Note: the PDK is modified. The flow below ran on IHP SG13G2 with a modified .lib file, in which the cells' delays, pin capacitances and power were randomly rescaled. The results are therefore not those of the original IHP SG13G2. The other PDK files (.lef, .gds, wire RC) are unchanged.

File: src/rtl/clock_ui_ctrl.sv
`default_nettype none
// ============================================================================
// clock_ui_ctrl : key debounce, mode FSM, stopwatch run/stop, alarm ring/snooze.
// Optional feature macro: CLOCK_UI_AUTOREPEAT_EN (inc-key auto-repeat). Rev 1.0
// ============================================================================
module clock_ui_ctrl #(
    parameter int unsigned DEBOUNCE_CYC     = 1000000,
    parameter int unsigned REPEAT_DELAY_CYC = 25000000,
    parameter int unsigned REPEAT_RATE_CYC  = 5000000,
    parameter int unsigned RING_SEC         = 30
) (
    input  logic       clk,
    input  logic       rst,
    input  logic [3:0] key_n,
    input  logic       tick_1hz,
    input  logic       alarm_match,
    output logic [1:0] select,
    output logic [1:0] change_select,
    output logic       inc_pulse,
    output logic       sw_run,
    output logic       alarm_ring,
    output logic       alarm_led
);
    localparam int DB_W   = $clog2(DEBOUNCE_CYC) + 1;
    localparam int RING_W = $clog2(RING_SEC + 1);

    typedef enum logic [1:0] {
        NORMAL    = 2'd0,
        SET_TIME  = 2'd1,
        SET_ALARM = 2'd2,
        STOPWATCH = 2'd3
    } mode_e;

    logic [3:0]        sync1_q, sync1_d, sync2_q, sync2_d;
    logic [3:0]        deb_q, deb_d, press_q, press_d;
    logic [DB_W-1:0]   db_cnt_q [4];
    logic [DB_W-1:0]   db_cnt_d [4];
    mode_e             state_q, state_d;
    logic [1:0]        field_q, field_d;
    logic              inc_q, inc_d, run_q, run_d;
    logic              ring_q, ring_d, led_q, led_d, prev_match_q, prev_match_d;
    logic [RING_W-1:0] ring_cnt_q, ring_cnt_d;
    logic              set_mode, ring_start, consumed, rpt_fire;
    logic              mode_ev, field_ev, inc_ev, run_ev;
    logic [3:0]        act;

    // Key levels are tracked as "pressed = 1" after the synchronizer.
    always_comb begin
        sync1_d = ~key_n;
        sync2_d = sync1_q;
        deb_d   = deb_q;
        for (int i = 0; i < 4; i++) begin
            db_cnt_d[i] = '0;
            if (sync2_q[i] != deb_q[i]) begin
                if (db_cnt_q[i] == DB_W'(DEBOUNCE_CYC - 1)) begin
                    deb_d[i] = sync2_q[i];
                end else begin
                    db_cnt_d[i] = db_cnt_q[i] + 1'b1;
                end
            end
        end
        press_d = deb_d & ~deb_q;
    end

    // Event decode: a press during (or coinciding with the start of) a ring only snoozes.
    always_comb begin
        set_mode   = (state_q == SET_TIME) || (state_q == SET_ALARM);
        ring_start = tick_1hz && alarm_match && !prev_match_q && !ring_q;
        consumed   = (|press_q) && (ring_q || ring_start);
        act        = consumed ? 4'b0000 : press_q;
        mode_ev    = act[0];
        field_ev   = act[1] && !act[0];
        inc_ev     = act[2] && !(|act[1:0]);
        run_ev     = act[3] && !(|act[2:0]);
    end

`ifdef CLOCK_UI_AUTOREPEAT_EN
    localparam int unsigned RPT_MAX = (REPEAT_DELAY_CYC > REPEAT_RATE_CYC) ?
                                      REPEAT_DELAY_CYC : REPEAT_RATE_CYC;
    localparam int RPT_W = $clog2(RPT_MAX) + 1;

    logic             rpt_on_q, rpt_on_d, rpt_rate_q, rpt_rate_d;
    logic [RPT_W-1:0] rpt_cnt_q, rpt_cnt_d;

    // Counter holds the cycle index since the last pulse; first period is the hold delay.
    always_comb begin
        rpt_on_d   = rpt_on_q;
        rpt_rate_d = rpt_rate_q;
        rpt_cnt_d  = rpt_cnt_q;
        rpt_fire   = 1'b0;
        if (inc_ev && set_mode) begin
            rpt_on_d   = 1'b1;
            rpt_rate_d = 1'b0;
            rpt_cnt_d  = RPT_W'(1);
        end else if (rpt_on_q) begin
            if (!deb_q[2] || !set_mode || mode_ev || ring_q || ring_start) begin
                rpt_on_d  = 1'b0;
                rpt_cnt_d = '0;
            end else if (rpt_cnt_q == (rpt_rate_q ? RPT_W'(REPEAT_RATE_CYC)
                                                  : RPT_W'(REPEAT_DELAY_CYC))) begin
                rpt_fire   = 1'b1;
                rpt_rate_d = 1'b1;
                rpt_cnt_d  = RPT_W'(1);
            end else begin
                rpt_cnt_d = rpt_cnt_q + 1'b1;
            end
        end
    end

    always_ff @(posedge clk) begin
        if (rst) begin
            rpt_on_q   <= 1'b0;
            rpt_rate_q <= 1'b0;
            rpt_cnt_q  <= '0;
        end else begin
            rpt_on_q   <= rpt_on_d;
            rpt_rate_q <= rpt_rate_d;
            rpt_cnt_q  <= rpt_cnt_d;
        end
    end
`else
    always_comb rpt_fire = 1'b0;

    // Without auto-repeat the repeat timing parameters have no effect.
    if (REPEAT_RATE_CYC > REPEAT_DELAY_CYC) begin : g_rpt_timing_unused
    end
`endif

    always_comb begin
        state_d = state_q;
        field_d = field_q;
        run_d   = run_q;
        inc_d   = (inc_ev && set_mode) || rpt_fire;
        if (mode_ev) begin
            case (state_q)
                NORMAL:    state_d = SET_TIME;
                SET_TIME:  state_d = SET_ALARM;
                SET_ALARM: state_d = STOPWATCH;
                default:   state_d = NORMAL;
            endcase
            field_d = 2'd0;
            run_d   = 1'b0;
        end else if (field_ev && set_mode) begin
            field_d = (field_q == 2'd2) ? 2'd0 : field_q + 2'd1;
        end else if (run_ev && (state_q == STOPWATCH)) begin
            run_d = !run_q;
        end

        prev_match_d = tick_1hz ? alarm_match : prev_match_q;
        ring_d       = ring_q;
        led_d        = led_q;
        ring_cnt_d   = ring_cnt_q;
        if (consumed) begin
            ring_d     = 1'b0;
            led_d      = 1'b0;
            ring_cnt_d = '0;
        end else if (ring_start) begin
            ring_d     = 1'b1;
            led_d      = 1'b1;
            ring_cnt_d = RING_W'(RING_SEC);
        end else if (ring_q && tick_1hz) begin
            if (ring_cnt_q <= RING_W'(1)) begin
                ring_d     = 1'b0;
                led_d      = 1'b0;
                ring_cnt_d = '0;
            end else begin
                ring_cnt_d = ring_cnt_q - 1'b1;
                led_d      = !led_q;
            end
        end
    end

    always_ff @(posedge clk) begin
        if (rst) begin
            sync1_q      <= '0;
            sync2_q      <= '0;
            deb_q        <= '0;
            press_q      <= '0;
            for (int i = 0; i < 4; i++) db_cnt_q[i] <= '0;
            state_q      <= NORMAL;
            field_q      <= 2'd0;
            inc_q        <= 1'b0;
            run_q        <= 1'b0;
            ring_q       <= 1'b0;
            led_q        <= 1'b0;
            prev_match_q <= 1'b0;
            ring_cnt_q   <= '0;
        end else begin
            sync1_q      <= sync1_d;
            sync2_q      <= sync2_d;
            deb_q        <= deb_d;
            press_q      <= press_d;
            for (int i = 0; i < 4; i++) db_cnt_q[i] <= db_cnt_d[i];
            state_q      <= state_d;
            field_q      <= field_d;
            inc_q        <= inc_d;
            run_q        <= run_d;
            ring_q       <= ring_d;
            led_q        <= led_d;
            prev_match_q <= prev_match_d;
            ring_cnt_q   <= ring_cnt_d;
        end
    end

    assign select        = state_q;
    assign change_select = field_q;
    assign inc_pulse     = inc_q;
    assign sw_run        = run_q;
    assign alarm_ring    = ring_q;
    assign alarm_led     = led_q;

endmodule
`default_nettype wire

File: config.mk
export PLATFORM = ihp-sg13g2
export DESIGN_NAME = clock_ui_ctrl
export DESIGN_NICKNAME = d
export VERILOG_FILES = /design/src/rtl/clock_ui_ctrl.sv
export SDC_FILE = /design/constraint.sdc
export NUM_CORES = 1
export LEC_CHECK = 0
export BUFFER_PORTS_ARGS = -buffer_cell sg13g2_buf_1
export CORE_UTILIZATION = 35
export CTS_CLUSTER_DIAMETER = 50
export DETAILED_ROUTE_END_ITERATION = 10
export LIB_FILES = /design/modified/sg13g2_stdcell_typ_1p20V_25C.lib
export SLEW_MARGIN = 20
export SYNTH_ARGS = -nofsm -noshare
export SYNTH_HDL_FRONTEND = slang
export SYNTH_SLANG_ARGS = --single-unit
export TNS_END_PERCENT = 1
File: constraint.sdc
create_clock -name clk -period 1.75 [get_ports clk]
set_input_delay 0 -clock clk [delete_from_list [all_inputs] [get_ports clk]]
set_output_delay 0 -clock clk [all_outputs]
set_load 0.005 [all_outputs]
File: ihp-sg13g2_excerpts/config.mk
# From ihp-sg13g2/config.mk (excerpt)
# A value set with ?= is a default, which the design's own settings replace.
export DONT_USE_CELLS += \
sg13g2_lgcp_1 \
sg13g2_sighold \
sg13g2_slgcp_1 \
sg13g2_dfrbp_2
export IO_PLACER_V ?= Metal2
export IO_PLACER_H ?= Metal3
export MIN_ROUTING_LAYER    ?= Metal2
export MAX_ROUTING_LAYER    ?= Metal5
File: ihp-sg13g2_excerpts/tech.lef
# From ihp-sg13g2/lef/sg13g2_tech.lef (excerpt)
LAYER Metal2
  TYPE ROUTING ;
  DIRECTION VERTICAL ;
  PITCH 0.48 ;
  WIDTH 0.20 ;
END Metal2
LAYER Metal3
  TYPE ROUTING ;
  DIRECTION HORIZONTAL ;
  PITCH 0.42 ;
  WIDTH 0.20 ;
END Metal3
LAYER Metal4
  TYPE ROUTING ;
  DIRECTION VERTICAL ;
  PITCH 0.48 ;
  WIDTH 0.20 ;
END Metal4
LAYER Metal5
  TYPE ROUTING ;
  DIRECTION HORIZONTAL ;
  PITCH 0.42 ;
  WIDTH 0.20 ;
END Metal5
# From ihp-sg13g2/lef/sg13g2_stdcell.lef (excerpt)
SITE CoreSite
  CLASS CORE ;
  SIZE 0.48 BY 3.78 ;
END CoreSite
File: ihp-sg13g2_excerpts/setRC.tcl
# From ihp-sg13g2/setRC.tcl (excerpt)
# Resistance in kohm and capacitance in pF, per um of wire. Final timing uses extracted values instead.
set_layer_rc -layer Metal2 -resistance 2.53519E-03 -capacitance 1.69121E-04
set_layer_rc -layer Metal3 -resistance 1.54329E-03 -capacitance 1.82832E-04
set_layer_rc -layer Metal4 -resistance 6.31424E-04 -capacitance 1.66454E-04
set_layer_rc -layer Metal5 -resistance 6.84051E-04 -capacitance 8.57431E-05
set_wire_rc -signal -resistance 2.07259E-03 -capacitance 1.73072E-04
set_wire_rc -clock -resistance 2.48603E-03 -capacitance 1.44812E-04
File: ihp-sg13g2_excerpts/modified/cells.lib
/* modified .lib: these are not the original PDK's values */
/* An excerpt, not the whole library; the values are the modified ones that the flow read. Cells:
   for some kinds of gate, the type with the most instances after synthesis of run 1. Some cells of
   the worst setup path after synthesis of run 1 are included. Some of that path's arcs have their
   delay table, with only the index points near the path's slews and loads. Where several tables fit
   an arc's edges, the slowest sets its delay; tables that set no delay on this path are left out.
   The other tables are samples, cut to their first index points. Other cells, attributes and tables
   are omitted. */
/* /design/modified/sg13g2_stdcell_typ_1p20V_25C.lib (modified) */
library (sg13g2_stdcell_typ_1p20V_25C) {
  delay_model : table_lookup;
  capacitive_load_unit (1,pf);
  leakage_power_unit : "1pW";
  time_unit : "1ns";
  voltage_unit : "1V";
  nom_voltage : 1.2;
  power_lut_template (POWER_7x7ds1) {
    variable_1 : input_transition_time;
    variable_2 : total_output_net_capacitance;
  }
  lu_table_template (TIMING_DELAY_7x7ds1) {
    variable_1 : input_net_transition;
    variable_2 : total_output_net_capacitance;
  }
  power_lut_template (passive_POWER_7x1ds1) {
    variable_1 : input_transition_time;
  }
  cell (sg13g2_a21oi_1) {
    area : 9.072;
    cell_leakage_power : 144.241;
    pin (Y) {
      direction : "output";
      function : "!((A1*A2)+B1)";
      timing () {
        related_pin : "A1";
        timing_sense : negative_unate;
        timing_type : combinational;
        cell_rise (TIMING_DELAY_7x7ds1) {
          index_1 ("0.0186, 0.0966, 0.174");
          index_2 ("0.001, 0.0234");
          values ( \
            "0.0295534, 0.112583", \
            "0.0457681, 0.133032", \
            "0.0546441, 0.150225" \
          );
        }
      }
    }
    pin (A1) {
      direction : "input";
      capacitance : 0.00349615;
    }
    pin (A2) {
      direction : "input";
      capacitance : 0.00353741;
    }
    pin (B1) {
      direction : "input";
      capacitance : 0.00333882;
    }
  }
  cell (sg13g2_and4_1) {
    area : 14.5152;
    cell_leakage_power : 92.6645;
    pin (X) {
      direction : "output";
      function : "(A*B*C*D)";
      timing () {
        related_pin : "A";
        timing_sense : positive_unate;
        timing_type : combinational;
        cell_rise (TIMING_DELAY_7x7ds1) {
          index_1 ("0.0186, 0.0966");
          index_2 ("0.001, 0.0234, 0.039");
          values ( \
            "0.0625807, 0.108158, 0.13322", \
            "0.079123, 0.125077, 0.150095" \
          );
        }
      }
    }
    pin (A) {
      direction : "input";
      capacitance : 0.002038;
    }
    pin (B) {
      direction : "input";
      capacitance : 0.00214638;
    }
    pin (C) {
      direction : "input";
      capacitance : 0.00214242;
    }
    pin (D) {
      direction : "input";
      capacitance : 0.00214927;
    }
  }
  cell (sg13g2_buf_1) {
    area : 7.2576;
    cell_leakage_power : 136.793;
    pin (X) {
      direction : "output";
      function : "A";
    }
    pin (A) {
      direction : "input";
      capacitance : 0.0026708;
    }
  }
  cell (sg13g2_buf_8) {
    area : 23.5872;
    pin (X) {
      direction : "output";
      function : "A";
      timing () {
        related_pin : "A";
        timing_sense : positive_unate;
        timing_type : combinational;
        cell_rise (TIMING_DELAY_7x7ds1) {
          index_1 ("0.0966, 0.174, 0.3294");
          index_2 ("0.001, 0.1872");
          values ( \
            "0.0843107, 0.150926", \
            "0.106448, 0.17483", \
            "0.13846, 0.210858" \
          );
        }
      }
    }
    pin (A) {
      direction : "input";
      capacitance : 0.0101076;
    }
  }
  cell (sg13g2_dfrbpq_1) {
    area : 48.9888;
    cell_leakage_power : 357.361;
    pin (Q) {
      direction : "output";
      function : "IQ";
      timing () {
        related_pin : "CLK";
        timing_sense : non_unate;
        timing_type : rising_edge;
        cell_rise (TIMING_DELAY_7x7ds1) {
          index_1 ("0.0186, 0.0966");
          index_2 ("0.0234, 0.039, 0.0648");
          values ( \
            "0.132934, 0.158923, 0.202045", \
            "0.155821, 0.18188, 0.224788" \
          );
        }
      }
    }
    pin (CLK) {
      direction : "input";
      capacitance : 0.00265889;
      internal_power () {
        rise_power (passive_POWER_7x1ds1) {
          index_1 ("0.0186, 0.0966, 0.174");
          values ( \
            "0.0113782, 0.0109803, 0.0110075" \
          );
        }
      }
    }
    pin (D) {
      direction : "input";
      capacitance : 0.00136284;
    }
    pin (RESET_B) {
      direction : "input";
      capacitance : 0.00488319;
    }
    ff (IQ,IQN) {
      clear : "RESET_B'";
      clocked_on : "CLK";
      next_state : "D";
    }
  }
  cell (sg13g2_inv_1) {
    area : 5.4432;
    cell_leakage_power : 76.2339;
    pin (Y) {
      direction : "output";
      function : "!(A)";
      timing () {
        related_pin : "A";
        timing_sense : negative_unate;
        timing_type : combinational;
        cell_rise (TIMING_DELAY_7x7ds1) {
          index_1 ("0.0186, 0.0966");
          index_2 ("0.001, 0.0234, 0.039");
          values ( \
            "0.0111049, 0.0458443, 0.069194", \
            "0.02151, 0.0687847, 0.0930647" \
          );
        }
      }
    }
    pin (A) {
      direction : "input";
      capacitance : 0.0030395;
    }
  }
  cell (sg13g2_mux2_1) {
    area : 18.144;
    cell_leakage_power : 320.241;
    pin (X) {
      direction : "output";
      function : "(!S*A0)+(S*A1)";
      timing () {
        related_pin : "S";
        timing_sense : negative_unate;
        timing_type : combinational;
        when : "(A0 * !A1)";
        cell_fall (TIMING_DELAY_7x7ds1) {
          index_1 ("0.0186, 0.0966, 0.174");
          index_2 ("0.001, 0.0234");
          values ( \
            "0.105341, 0.15556", \
            "0.130714, 0.180878", \
            "0.146882, 0.196956" \
          );
        }
      }
    }
    pin (A0) {
      direction : "input";
      capacitance : 0.00297519;
    }
    pin (A1) {
      direction : "input";
      capacitance : 0.00308653;
    }
    pin (S) {
      direction : "input";
      capacitance : 0.00540383;
    }
  }
  cell (sg13g2_nand2_1) {
    area : 7.2576;
    cell_leakage_power : 92.62;
    pin (Y) {
      direction : "output";
      function : "!(A*B)";
    }
    pin (A) {
      direction : "input";
      capacitance : 0.00360741;
    }
    pin (B) {
      direction : "input";
      capacitance : 0.00372265;
    }
  }
  cell (sg13g2_nand4_1) {
    area : 10.8864;
    pin (Y) {
      direction : "output";
      function : "!(A*B*C*D)";
      timing () {
        related_pin : "B";
        timing_sense : negative_unate;
        timing_type : combinational;
        cell_fall (TIMING_DELAY_7x7ds1) {
          index_1 ("0.0186, 0.0966");
          index_2 ("0.001, 0.0234");
          values ( \
            "0.0541296, 0.18939", \
            "0.0737994, 0.213731" \
          );
        }
      }
    }
    pin (A) {
      direction : "input";
      capacitance : 0.00358879;
    }
    pin (B) {
      direction : "input";
      capacitance : 0.00376292;
    }
    pin (C) {
      direction : "input";
      capacitance : 0.00378634;
    }
    pin (D) {
      direction : "input";
      capacitance : 0.00374917;
    }
  }
  cell (sg13g2_nor2_1) {
    area : 7.2576;
    cell_leakage_power : 56.388;
    pin (Y) {
      direction : "output";
      function : "!(A+B)";
      internal_power () {
        related_pin : "B";
        rise_power (POWER_7x7ds1) {
          index_1 ("0.0186, 0.0966, 0.174");
          index_2 ("0.001, 0.0234");
          values ( \
            "0.00139557, 0.0016566", \
            "0.00134345, 0.00149835", \
            "0.00143972, 0.00148453" \
          );
        }
      }
    }
    pin (A) {
      direction : "input";
      capacitance : 0.00276702;
    }
    pin (B) {
      direction : "input";
      capacitance : 0.00265634;
    }
  }
  cell (sg13g2_nor4_2) {
    area : 21.7728;
    pin (Y) {
      direction : "output";
      function : "!(A+B+C+D)";
      timing () {
        related_pin : "C";
        timing_sense : negative_unate;
        timing_type : combinational;
        cell_rise (TIMING_DELAY_7x7ds1) {
          index_1 ("0.0186, 0.0966");
          index_2 ("0.001, 0.0468, 0.078");
          values ( \
            "0.0759364, 0.3042, 0.457287", \
            "0.095587, 0.325882, 0.479432" \
          );
        }
      }
    }
    pin (A) {
      direction : "input";
      capacitance : 0.00524058;
    }
    pin (B) {
      direction : "input";
      capacitance : 0.00520262;
    }
    pin (C) {
      direction : "input";
      capacitance : 0.00516157;
    }
    pin (D) {
      direction : "input";
      capacitance : 0.00503591;
    }
  }
  cell (sg13g2_o21ai_1) {
    area : 9.072;
    cell_leakage_power : 108.91;
    pin (Y) {
      direction : "output";
      function : "!((A1+A2)*B1)";
      timing () {
        related_pin : "A1";
        timing_sense : negative_unate;
        timing_type : combinational;
        cell_rise (TIMING_DELAY_7x7ds1) {
          index_1 ("0.0186, 0.0966, 0.174");
          index_2 ("0.001, 0.0234, 0.039");
          values ( \
            "0.0681783, 0.2281, 0.337604", \
            "0.0972553, 0.261153, 0.370945", \
            "0.116162, 0.28944, 0.399635" \
          );
        }
      }
    }
    pin (A1) {
      direction : "input";
      capacitance : 0.00377614;
    }
    pin (A2) {
      direction : "input";
      capacitance : 0.00374147;
    }
    pin (B1) {
      direction : "input";
      capacitance : 0.00359479;
    }
  }
  cell (sg13g2_or2_1) {
    area : 9.072;
    pin (X) {
      direction : "output";
      function : "(A+B)";
      timing () {
        related_pin : "A";
        timing_sense : positive_unate;
        timing_type : combinational;
        cell_fall (TIMING_DELAY_7x7ds1) {
          index_1 ("0.174, 0.3294, 0.6408");
          index_2 ("0.001, 0.0234");
          values ( \
            "0.101242, 0.148921", \
            "0.122358, 0.172463", \
            "0.151448, 0.206616" \
          );
        }
      }
    }
    pin (A) {
      direction : "input";
      capacitance : 0.00308594;
    }
    pin (B) {
      direction : "input";
      capacitance : 0.0028714;
    }
  }
  cell (sg13g2_or3_1) {
    area : 12.7008;
    cell_leakage_power : 91.4423;
    pin (X) {
      direction : "output";
      function : "(A+B+C)";
    }
    pin (A) {
      direction : "input";
      capacitance : 0.00324279;
    }
    pin (B) {
      direction : "input";
      capacitance : 0.00315954;
    }
    pin (C) {
      direction : "input";
      capacitance : 0.00300385;
    }
  }
  cell (sg13g2_tiehi) {
    area : 7.2576;
    cell_leakage_power : 38.3236;
    pin (L_HI) {
      direction : "output";
      function : "1";
    }
  }
  cell (sg13g2_xnor2_1) {
    area : 14.5152;
    cell_leakage_power : 157.761;
    pin (Y) {
      direction : "output";
      function : "!(A^B)";
      timing () {
        related_pin : "A";
        timing_sense : non_unate;
        timing_type : combinational;
        cell_rise (TIMING_DELAY_7x7ds1) {
          index_1 ("0.0186, 0.0966");
          index_2 ("0.001, 0.0234");
          values ( \
            "0.0489565, 0.167773", \
            "0.073744, 0.196725" \
          );
        }
      }
      internal_power () {
        related_pin : "B";
        rise_power (POWER_7x7ds1) {
          index_1 ("0.0186, 0.0966");
          index_2 ("0.001, 0.0234, 0.039");
          values ( \
            "0.00676146, 0.00673336, 0.00657996", \
            "0.00647485, 0.00660885, 0.00657629" \
          );
        }
      }
    }
    pin (A) {
      direction : "input";
      capacitance : 0.00612775;
    }
    pin (B) {
      direction : "input";
      capacitance : 0.00554626;
    }
  }
}
# results with the modified .lib
; Use of the excerpt's cells after synthesis of run 1
[synth_cell_usage]
columns = cell, n, area_um2
row1 = dfrbpq_1, 114, 5584.7
row2 = nor2_1, 64, 464.5
row3 = a21oi_1, 43, 390.1
row4 = xnor2_1, 31, 450.0
row5 = nand2_1, 30, 217.7
row6 = o21ai_1, 28, 254.0
row7 = nand4_1, 24, 261.3
row8 = buf_1, 22, 159.7
row9 = and4_1, 20, 290.3
row10 = inv_1, 20, 108.9
row11 = or3_1, 17, 215.9
row12 = or2_1, 9, 81.6
row13 = mux2_1, 6, 108.9
row14 = nor4_2, 3, 65.3
row15 = buf_8, 2, 47.2
row16 = tiehi, 1, 7.3
row17 = types not in the excerpt (17), 189, 2128.3
row18 = total, 623, 10835.6

; Worst setup path after synthesis of run 1, arc by arc
; Ideal clock, no wire load.
[synth_path_start]
path_type = flip-flop to flip-flop
launch_clk_at_ns = 0.0000
[synth_path_arcs]
columns = cell, pins, edges, in_slew_ns, load_cap_pF, arc_delay_ns
row1 = dfrbpq_1, CLK->Q, rise->rise, 0.0000, 0.0246, 0.1294
row2 = nand4_1, B->Y, rise->fall, 0.0647, 0.0195, 0.1799
row3 = or2_1, A->X, fall->fall, 0.1859, 0.0082, 0.1181
row4 = nor4_2, C->Y, fall->rise, 0.0324, 0.0103, 0.1257
row5 = buf_8, A->X, rise->rise, 0.1258, 0.0476, 0.1095
row6 = mux2_1, S->X, rise->fall, 0.0371, 0.0014, 0.1122
[synth_capture]
arrival_time_ns = 0.7749
required_time_ns = 1.6786
path_slack_ns = 0.9037

# results with the modified .lib
==> results of run 1 <==
[per-stage QoR]
stage,util [%],setup slack [ps]
5_1_grt,43.28,469.8
3_5_place_dp,37.54,579.3
2_1_floorplan,-,903.7
6_report,43.28,589.5
3_3_place_gp,37.54,634.2
4_1_cts,43.28,580.3
[worst paths after layout]
path                                   start                         to  cells after the start
setup / recovery  db_cnt_q[3][14]$_SDFF_PP0_  db_cnt_q[3][9]$_SDFF_PP0_                      5
hold / removal                      key_n[2]      sync1_q[2]$_SDFF_PP0_                      3
setup reg to reg  db_cnt_q[3][14]$_SDFF_PP0_  db_cnt_q[3][9]$_SDFF_PP0_                      5
hold reg to reg        sync1_q[1]$_SDFF_PP0_      sync2_q[1]$_SDFF_PP0_                      1
[worst min-delay path: stages]
cell	delay, ps
dlygate4sd3_1	310
buf_1	60
nor2_1	20
[area by class of cell]
type | count | area (sq um) | area share, %
clock buffer | 63 | 1606 | 12.14
inverter | 20 | 108.9 | 0.8234
multi-input combinational | 446 | 4701 | 35.56
sequential | 114 | 5585 | 42.24
tie | 114 | 827.4 | 6.258
timing repair buffer | 43 | 393.7 | 2.978
[power groups by stage]
stage	Clock (W)	Sequential [W]	Combinational [W]
detailed placement	0	0.00371	0.0000922
CTS	0.00406	0.00368	0.000105
finish	0.00400	0.00368	0.000108
global route	0.00422	0.00368	0.000125
global placement	0	0.00371	0.0000910
floorplan	0	0.00370	0.0000732
[cell families (layout without fill, tap and decap cells)]
group,Yosys count,after routing,share of synthesized area [%]
flip-flops,114,114,51.54
AND/OR/NAND/NOR,305,305,27.95
buffers and inverters,62,126,5.007
other,1,114,0.06698
multiplexers,6,6,1.005
XOR/XNOR,56,56,7.502
AO/OA/AOI/OAI,79,79,6.932
[cell usage in the layout, fill, tap and decap left out, drive strengths merged]
master / count
nor2: 65
nor3: 33
xor2: 25
nand3b: 4
nand3: 28
and4: 20
and2: 16
nor2b: 15
a21oi: 43
and3: 4
o21ai: 28
a221oi: 3
nor4: 26
buf: 97
nand2b: 9
or4: 5
nand2: 30
xnor2: 31
a21o: 5
or2: 9
dlygate4sd3: 9
inv: 20
nand4: 24
mux2: 6
or3: 17
tiehi: 114
dfrbpq: 114
[routing by layer]
metal   up-vias  GRT usage (%)
Metal1     2487              -
Metal2     1966          11.95
Metal3       46          7.632
Metal4        0              0
Metal5        -              0
[sequential cells by signal (all words and copies together), names as in the netlist]
name	cells
prev_match_q	1
press_q	4
deb_q	4
sync1_q	4
sync2_q	4
inc_pulse	1
change_select	2
db_cnt_q	84
select	2
alarm_led	1
ring_cnt_q	5
sw_run	1
alarm_ring	1
[what timing repair did]
| action | 4_1_cts | 5_1_grt |
|---|---|---|
| resized for setup | 0 | 0 |
| hold buffers | 9 | 0 |
| hold endpoints to repair | 14 | 0 |
==> run summary, run 1 <==
status - complete, but fails checks
failing checks - max-fanout violations
max frequency - 861.7 MHz
Pint - 0.006584 W
port bufs - 15
worst path bufs/invs - 1
Mapped Area - 10840 sq um
postcts setup bufs - 0
Clock Latency Late Sink - 350 ps
top sig layer - Metal4
RSZ-0062 raised after global routing - false
Max Cap Violations - 0
global-route wire length before repair - 25980 um
Syn Area/Cell - 17.39 sq um
die area - 44500 sq um
top cell types by occurrence after synthesis - dfrbpq_1, nor2_1, a21oi_1, xnor2_1, nand2_1
Ys Warns - 1
Clock power frac - 51.4%
crit path launch type - flip-flop
sw frac - 15.48%
Req. time, crit path - 2010 ps
DR iter-0 viols - 161
final setup vio count - 0
Die X - 211.0 um
final period utilization - 66.32%
Final Net Count - 796
drt via density - 5.624
Num Clock Sinks - 114
most common cell in the netlist - dfrbpq_1
Wirelength per Cell - 19.08 um
Worst slew margin - 84.36%
layout cell share with drive strength beyond 1 - 8.000%
total net switching power - 0.001206 W
WS Path Type - reg2reg
static leakage - 807.4 nW
Hold Vio Cnt, Final - 0
cells along the critical path - nor2b_1 -> nand4_1 -> o21ai_1 -> buf_1 -> nor2_1
DR WL Metal4 - 184 um
Synth Register Bits - 114
cells after synthesis - 623
GRT Util Overall - 4.782%
sequential share of power - 47.3%
vias in the first global route - 4624
most area-hungry cell type in the Yosys netlist - dfrbpq_1
Antenna Cells - 0
Core Area - 30550 sq um
HP Class - in2reg
fin crit period - 1161 ps
Primary FF master, synth - dfrbpq_1
Power Density - 589.2 nW/um^2
synth top area cells - dfrbpq_1, nor2_1, xnor2_1
area grow syn2layout - 22.02%
Die Ht - 211.0 um
GR Overflow Total - 0
Non-Filler Instances - 800
cell row count - 46
starting density of the core - 35.47%
DRT Metal2 WL - 8483 um
Total Wirelength - 15260 um
filler cell count - 1792
Logic pwr share - 1.4%
Arr. time, crit path - 1420 ps
TAP cells - 0
Seq/Total Area, Yosys - 51.54%
clk root buf - buf_8
cts bufs inserted - 49
CTS tree - done
Slew @ Worst Pin - 392.3 ps
detailed placement HPWL - 10700 um
antenna violations before repair - 0
CP max stage delay - 390 ps
Metal3 wire len - 6594 um
worst-path maximum fanout - 8
largest net degree at the start of global routing - 17
slowest CP cell - o21ai_1
Cells after DPL - 728
H-tree levels - 5
worst hold slack - 61.23 ps
delay-heaviest family, CP - compound AO/OA/AOI/OAI gates
max-slew violation count - 0
area share of the largest cell type after synthesis - 51.54%
clock-pin slew on the worst setup and hold paths - 20 ps
Final Skew - 17.24 ps
Ports - 16
Crit. End Element - flip-flop
Distinct cells, synth - 33
pins over their fanout limit - 1
TritonRoute pass-1 iters - 4
Clock Tree Buf Depth - 3
GP Congestion - 0.4409
reg-to-reg setup timing slack - 590 ps
setup_tns - 0 ps
Placed Area - 11470 sq um
maximum vdd drop - 0.01002 V
post-route ant nets - 0
design area - 13220 sq um
Via Count - 4499
Final Power - 0.007790 W
# DRC - 0
No activity file was read; power rests on OpenSTA's default activity.
==> run 2, diff against run 1 <==
- ABC_AREA: unset -> 1
- clock period: 1.75 -> 1 ns (I/O delays scaled with it)
# results with the modified .lib
==> run summary, run 2 <==
status - complete, but fails checks
failing checks - max-fanout violations
worst-path maximum fanout - 4 (-4)
static leakage - 686.9 nW (-15%)
crit path launch type - flip-flop
TAP cells - 0 (unchanged)
Req. time, crit path - 1270 ps (-740 ps)
clock-pin slew on the worst setup and hold paths - 20 ps (about the same)
worst r2r path cells - 11 (+6)
GR Overflow Total - 0 (unchanged)
CP startpoint - db_cnt_q[2][1]$_SDFF_PP0_
area grow syn2layout - 28.30%
TritonRoute pass-1 iters - 4 (unchanged)
Distinct cells, synth - 25 (-24%)
HP Class - in2reg
Worst Setup EP - db_cnt_q[2][19]$_SDFF_PP0_
port bufs - 15 (unchanged)
cells after synthesis - 551 (-12%)
reg-to-reg setup timing slack - 20 ps (-570 ps)
most common cell in the netlist - dfrbpq_1
Synth Register Bits - 114 (unchanged)
Antenna Cells - 0 (unchanged)
Top reg by flops - db_cnt_q
Final Skew - 6.860 ps (-10.38 ps)
max-slew violation count - 0 (unchanged)
layout cell share with drive strength beyond 1 - 12.08% (+4.1 points)
cell row count - 43 (-6.5%)
multi-input logic area - 3449 sq um (-27%)
detailed placement HPWL - 8436 um (-21%)
fin crit period - 979.5 ps (-181.0 ps)
global-route wire length before repair - 20410 um (-21%)
cts bufs inserted - 49 (unchanged)
Arr. time, crit path - 1250 ps (-170 ps)
antenna violations before repair - 0 (unchanged)
commonest non-fill, non-tap cells in the layout - tiehi, dfrbpq_1, nor2_1
Seq/Total Area, Yosys - 59.01% (+7.5 points)
Core Area - 26680 sq um (-13%)
WS Path Type - reg2reg
Ys Warns - 1 (unchanged)
DR iter-0 viols - 90 (-44%)
Max Cap Violations - 0 (unchanged)
Core Util, Final - 45.51% (+2.2 points)
Via Count - 3746 (-17%)
Final Power - 0.01355 W (+74%)
# DRC - 0 (unchanged)
Clock Tree Buf Depth - 3 (unchanged)
Hold Crit Depth - 3 (unchanged)
H-tree levels - 5 (unchanged)
Syn Area/Cell - 17.18 sq um (-1.2%)
max reg flops - 84 (unchanged)
drt via density - 4.975 (-12%)
clk root buf - buf_8
Crit. End Element - flip-flop
post-route ant nets - 0 (unchanged)
starting density of the core - 35.47% (about the same)
Regs by FF count - db_cnt_q: 84 flops, ring_cnt_q: 5 flops
Final Net Count - 749 (-5.9%)
Hold Vio Cnt, Final - 0 (unchanged)
FF+latch area - 5594 sq um (+0.16%)
max frequency - 1021 MHz (+18%)
Primary FF master, synth - dfrbpq_1
Die Ht - 199.4 um (-5.5%)
synth top area cells - dfrbpq_1, nor2_1, nor3_1
most area-hungry cell type in the Yosys netlist - dfrbpq_1
RR Endpoint - db_cnt_q[2][19]$_SDFF_PP0_
filler cell count - 1562 (-13%)
Die X - 199.4 um (-5.5%)
Clock Latency Late Sink - 340 ps (about the same)
Num Clock Sinks - 114 (unchanged)
Worst slew margin - 91.88% (+7.5 points)
maximum vdd drop - 0.02117 V (+110%)
Wirelength per Cell - 15.78 um (-17%)
final setup vio count - 0 (unchanged)
Power Density - 1116 nW/um^2 (+89%)
largest net degree at the start of global routing - 17 (unchanged)
die area - 39770 sq um (-11%)
RSZ-0062 raised after global routing - true
GP Congestion - 0.4422 (+0.29%)
area share of the largest cell type after synthesis - 59.01% (+7.5 points)
most common cell after layout, fill and taps aside - tiehi
final period utilization - 97.95% (+32 points)
Cells after DPL - 678 (-6.9%)
CTS tree - done
Ports - 16 (unchanged)
Slew @ Worst Pin - 203.7 ps (-188.6 ps)
hold_sp - key_n[2]
Reg-to-Reg Start - db_cnt_q[2][1]$_SDFF_PP0_
Total Wirelength - 11880 um (-22%)
GRT Util Overall - 4.266% (-0.52 points)
pins over their fanout limit - 1 (unchanged)
Mapped Area - 9464 sq um (-13%)
vias in the first global route - 3852 (-17%)
top cell types by occurrence after synthesis - dfrbpq_1, nor2_1, nor3_1, inv_1, and2_1
Non-Filler Instances - 753 (-5.9%)
[run 2: cell type report]
cell class / instances / area share [%]
Multi-Input combinational cell: 375 / 28.41
Tie cell: 114 / 6.814
Sequential cell: 114 / 46.07
Timing Repair Buffer: 43 / 3.512
Inverter: 44 / 1.973
Clock buffer: 63 / 13.22
[run 2: power breakdown]
group / internal, W / switching, W
logic: 0.0000613 / 0.000123
registers: 0.00643 / 0.0000172
clock network: 0.00503 / 0.00189
total: 0.0115 / 0.00203
[run 2: routing by layer]
metal / vias up / GRT usage (%) / wire [um]
Metal1: 2224 / - / -
Metal2: 1510 / 10.41 / 6717
Metal3: 12 / 6.985 / 5128
Metal4: 0 / 0 / 36
Metal5: - / 0 / 0
[run 2: repair_timing]
item,4_1_cts,5_1_grt
hold buffers,10,0
setup buffers,0,2
resized for setup,0,17
hold endpoints to repair,18,0
setup endpoints to repair,0,16
[run 2: kinds of logic (layout without fill, tap and decap cells)]
group                     Yosys count  in the layout  share of synthesized area [%]
and+or+nand+nor                   336            336                          31.90
DFF                               114            114                          59.01
buffers and inverters              61            150                          4.774
AOI/OAI and AO/OA                  31             31                          3.009
xor gates and xnor gates            8              8                          1.227
other                               1            114                        0.07669
[run 2: critical path: stages (launching register included)]
cell and delay (ps):
dfrbpq_1 110, and3_2 80, and3_2 80, and3_2 80, and3_2 80, and3_2 80
and3_2 80, and3_2 80, and3_2 90, nand2_2 30, xnor2_1 80, nor2_2 40
[run 2: how the worst min path moves through the flow]
| stage | slack, ps | endpoint |
|---|---|---|
| 3_5_place_dp | 110 | sync1_q[1]$_SDFF_PP0_ |
| 3_3_place_gp | 120 | sync1_q[2]$_SDFF_PP0_ |
| 2_1_floorplan | 40 | sync1_q[0]$_SDFF_PP0_ |
| 6_report | 80 | sync1_q[2]$_SDFF_PP0_ |
| 5_1_grt | 80 | sync1_q[2]$_SDFF_PP0_ |
| 4_1_cts | 80 | sync1_q[2]$_SDFF_PP0_ |
[run 2: metrics by stage]
step | cell area, sq um | setup TNS, ps | worst slack (ps) | hold WS (ps)
after floorplan | 10280 | -38.41 | -20.20 | 37.54
after global placement | 10320 | 0 | 48.62 | 117.0
after detailed placement | 10320 | 0 | 30.00 | 112.2
after CTS | 12090 | 0 | 21.44 | 75.85
after global routing | 12140 | -129.3 | -30.33 | 83.15
final | 12140 | 0 | 20.45 | 80.40
==> run 3, diff against run 2 <==
- REMOVE_ABC_BUFFERS: unset -> 1
# results with the modified .lib
==> run summary, run 3 (synthesis gave the netlist of run 2 again) <==
antenna violations before repair - 0 (unchanged)
layout cell share with drive strength beyond 1 - 12.23% (+0.15 points)
worst-path maximum fanout - 4 (unchanged)
status - complete, but fails checks
Top reg by flops - db_cnt_q
sequential share of power - 47.3% (-0.2 points)
max reg flops - 84 (unchanged)
Total Wirelength - 12480 um (+5.0%)
detailed placement HPWL - 8737 um (+3.6%)
multi-input logic area - 3460 sq um (+0.32%)
WS Path Type - reg2reg
static leakage - 683.6 nW (-0.48%)
Req. time, crit path - 1270 ps (about the same)
RSZ-0062 raised after global routing - true
Slew @ Worst Pin - 195.8 ps (-7.848 ps)
Core Area - 26680 sq um (unchanged)
die area - 39770 sq um (unchanged)
GRT Util Overall - 4.529% (+0.26 points)
max-slew violation count - 0 (unchanged)
Hold Vio Cnt, Final - 0 (unchanged)
Worst path most repeated cell - and3_2
Die Ht - 199.4 um (unchanged)
Clock power frac - 51.3% (+0.2 points)
Logic pwr share - 1.3% (about the same)
Via Count - 3890 (+3.8%)
Num Clock Sinks - 114 (unchanged)
port bufs - 15 (unchanged)
# DRC - 0 (unchanged)
Arr. time, crit path - 1250 ps (about the same)
crit path launch type - flip-flop
pins over their fanout limit - 1 (unchanged)
slowest CP cell - dfrbpq_1
global-route wire length before repair - 21050 um (+3.1%)
total net switching power - 0.002091 W (+3.1%)
Max Cap Violations - 0 (unchanged)
Worst slew margin - 92.19% (+0.31 points)
Die X - 199.4 um (unchanged)
starting density of the core - 35.47% (unchanged)
HP Class - in2reg
H-tree levels - 5 (unchanged)
max frequency - 1022 MHz (about the same)
GR Overflow Total - 0 (unchanged)
drt via density - 5.173 (+4.0%)
commonest non-fill, non-tap cells in the layout - tiehi, dfrbpq_1, nor2_1
Crit. End Element - flip-flop
cts bufs inserted - 49 (unchanged)
sw frac - 15.36% (+0.39 points)
TritonRoute pass-1 iters - 4 (unchanged)
Cells after DPL - 680 (+0.29%)
vias in the first global route - 3904 (+1.3%)
Wirelength per Cell - 16.59 um (+5.2%)
most common cell after layout, fill and taps aside - tiehi
TAP cells - 0 (unchanged)
reg-to-reg setup timing slack - 20 ps (about the same)
Non-Filler Instances - 752 (-0.13%)
clk root buf - buf_8
filler cell count - 1579 (+1.1%)
Antenna Cells - 0 (unchanged)
postcts setup bufs - 0 (unchanged)
post-route ant nets - 0 (unchanged)
final period utilization - 97.86% (about the same)
setup_tns - 0 ps (unchanged)
Ports - 16 (unchanged)
maximum vdd drop - 0.01171 V (-45%)
Final Skew - 18.43 ps (+11.57 ps)
failing checks - max-fanout violations
Core Util, Final - 45.48% (about the same)
clock-pin slew on the worst setup and hold paths - 20 ps (about the same)
CTS tree - done
Regs by FF count - db_cnt_q: 84 flops, ring_cnt_q: 5 flops
cells along the critical path - and3_2 -> and3_2 -> and3_2 -> and3_2 -> and3_2 -> and3_2 -> and3_2 -> and3_2 -> nand2_2 -> xnor2_1 -> nor2_2
final setup vio count - 0 (unchanged)
area grow syn2layout - 28.22% (about the same)
Final Net Count - 748 (-0.13%)
DR iter-0 viols - 141 (+57%)
fin crit period - 978.6 ps (-0.9080 ps)
Power Density - 1122 nW/um^2 (+0.53%)
cell row count - 43 (unchanged)
Pint - 0.01152 W (about the same)
CP max stage delay - 110 ps (about the same)
largest net degree at the start of global routing - 17 (unchanged)
Clock Tree Buf Depth - 3 (unchanged)
GP Congestion - 0.4517 (+2.1%)
Clock Latency Late Sink - 360 ps (+20 ps)
FF+latch area - 5594 sq um (unchanged)
## run 3: area by class of cell
| class | instances | share of cell area [%] |
|---|---|---|
| sequential | 114 | 46.10 |
| multi-input combinational | 375 | 28.51 |
| clock buffer | 63 | 13.23 |
| tie | 114 | 6.818 |
| timing repair buffer | 42 | 3.364 |
| inverter | 44 | 1.974 |
## run 3: worst paths after layout
kind              depth (start not counted)                    endpoint                 startpoint
hold / removal                            3       sync1_q[1]$_SDFF_PP0_                   key_n[1]
setup reg to reg                         11  db_cnt_q[1][19]$_SDFF_PP0_  db_cnt_q[1][1]$_SDFF_PP0_
setup / recovery                         11  db_cnt_q[1][19]$_SDFF_PP0_  db_cnt_q[1][1]$_SDFF_PP0_
hold reg to reg                           1       sync2_q[0]$_SDFF_PP0_      sync1_q[0]$_SDFF_PP0_
## run 3: metrics by stage
step	total power, W	cell area [sq um]	hold WS, ps	worst slack [ps]
final	0.01361	12130	84.75	21.36
after global routing	0.01403	12130	81.08	-42.16
after CTS	0.01371	12080	83.43	8.068
after detailed placement	0.006637	10330	90.36	17.12
after global placement	0.006634	10330	89.90	40.57
after floorplan	0.006586	10070	31.42	77.07
## run 3: what timing repair did
| item | CTS | global route |
|---|---|---|
| endpoints found under the setup margin | 0 | 24 |
| hold buffers | 9 | 0 |
| endpoints found under the hold margin | 17 | 0 |
| gates resized for setup | 0 | 19 |
## run 3: worst max-delay path: cells and delay by family, from the launching register on
kind | cells | cell delay [ps]
AND/OR/NAND/NOR | 10 | 730
flip-flops | 1 | 110
XOR/XNOR | 1 | 90
## run 3: power groups by stage
| stage | Combinational, W | Clock [W] | Sequential, W |
|---|---|---|---|
| after global routing | 0.000211 | 0.00737 | 0.00644 |
| after CTS | 0.000177 | 0.00709 | 0.00644 |
| after floorplan | 0.000106 | 0 | 0.00648 |
| after detailed placement | 0.000153 | 0 | 0.00648 |
| after global placement | 0.000152 | 0 | 0.00648 |
| final | 0.000181 | 0.00699 | 0.00644 |
## run 3: per-layer routing
metal	up-vias	global-route usage (%)	routed length [um]
Metal1	2219	-	-
Metal2	1634	11.09	6794
Metal3	37	7.387	5482
Metal4	0	0	201
Metal5	-	0	0
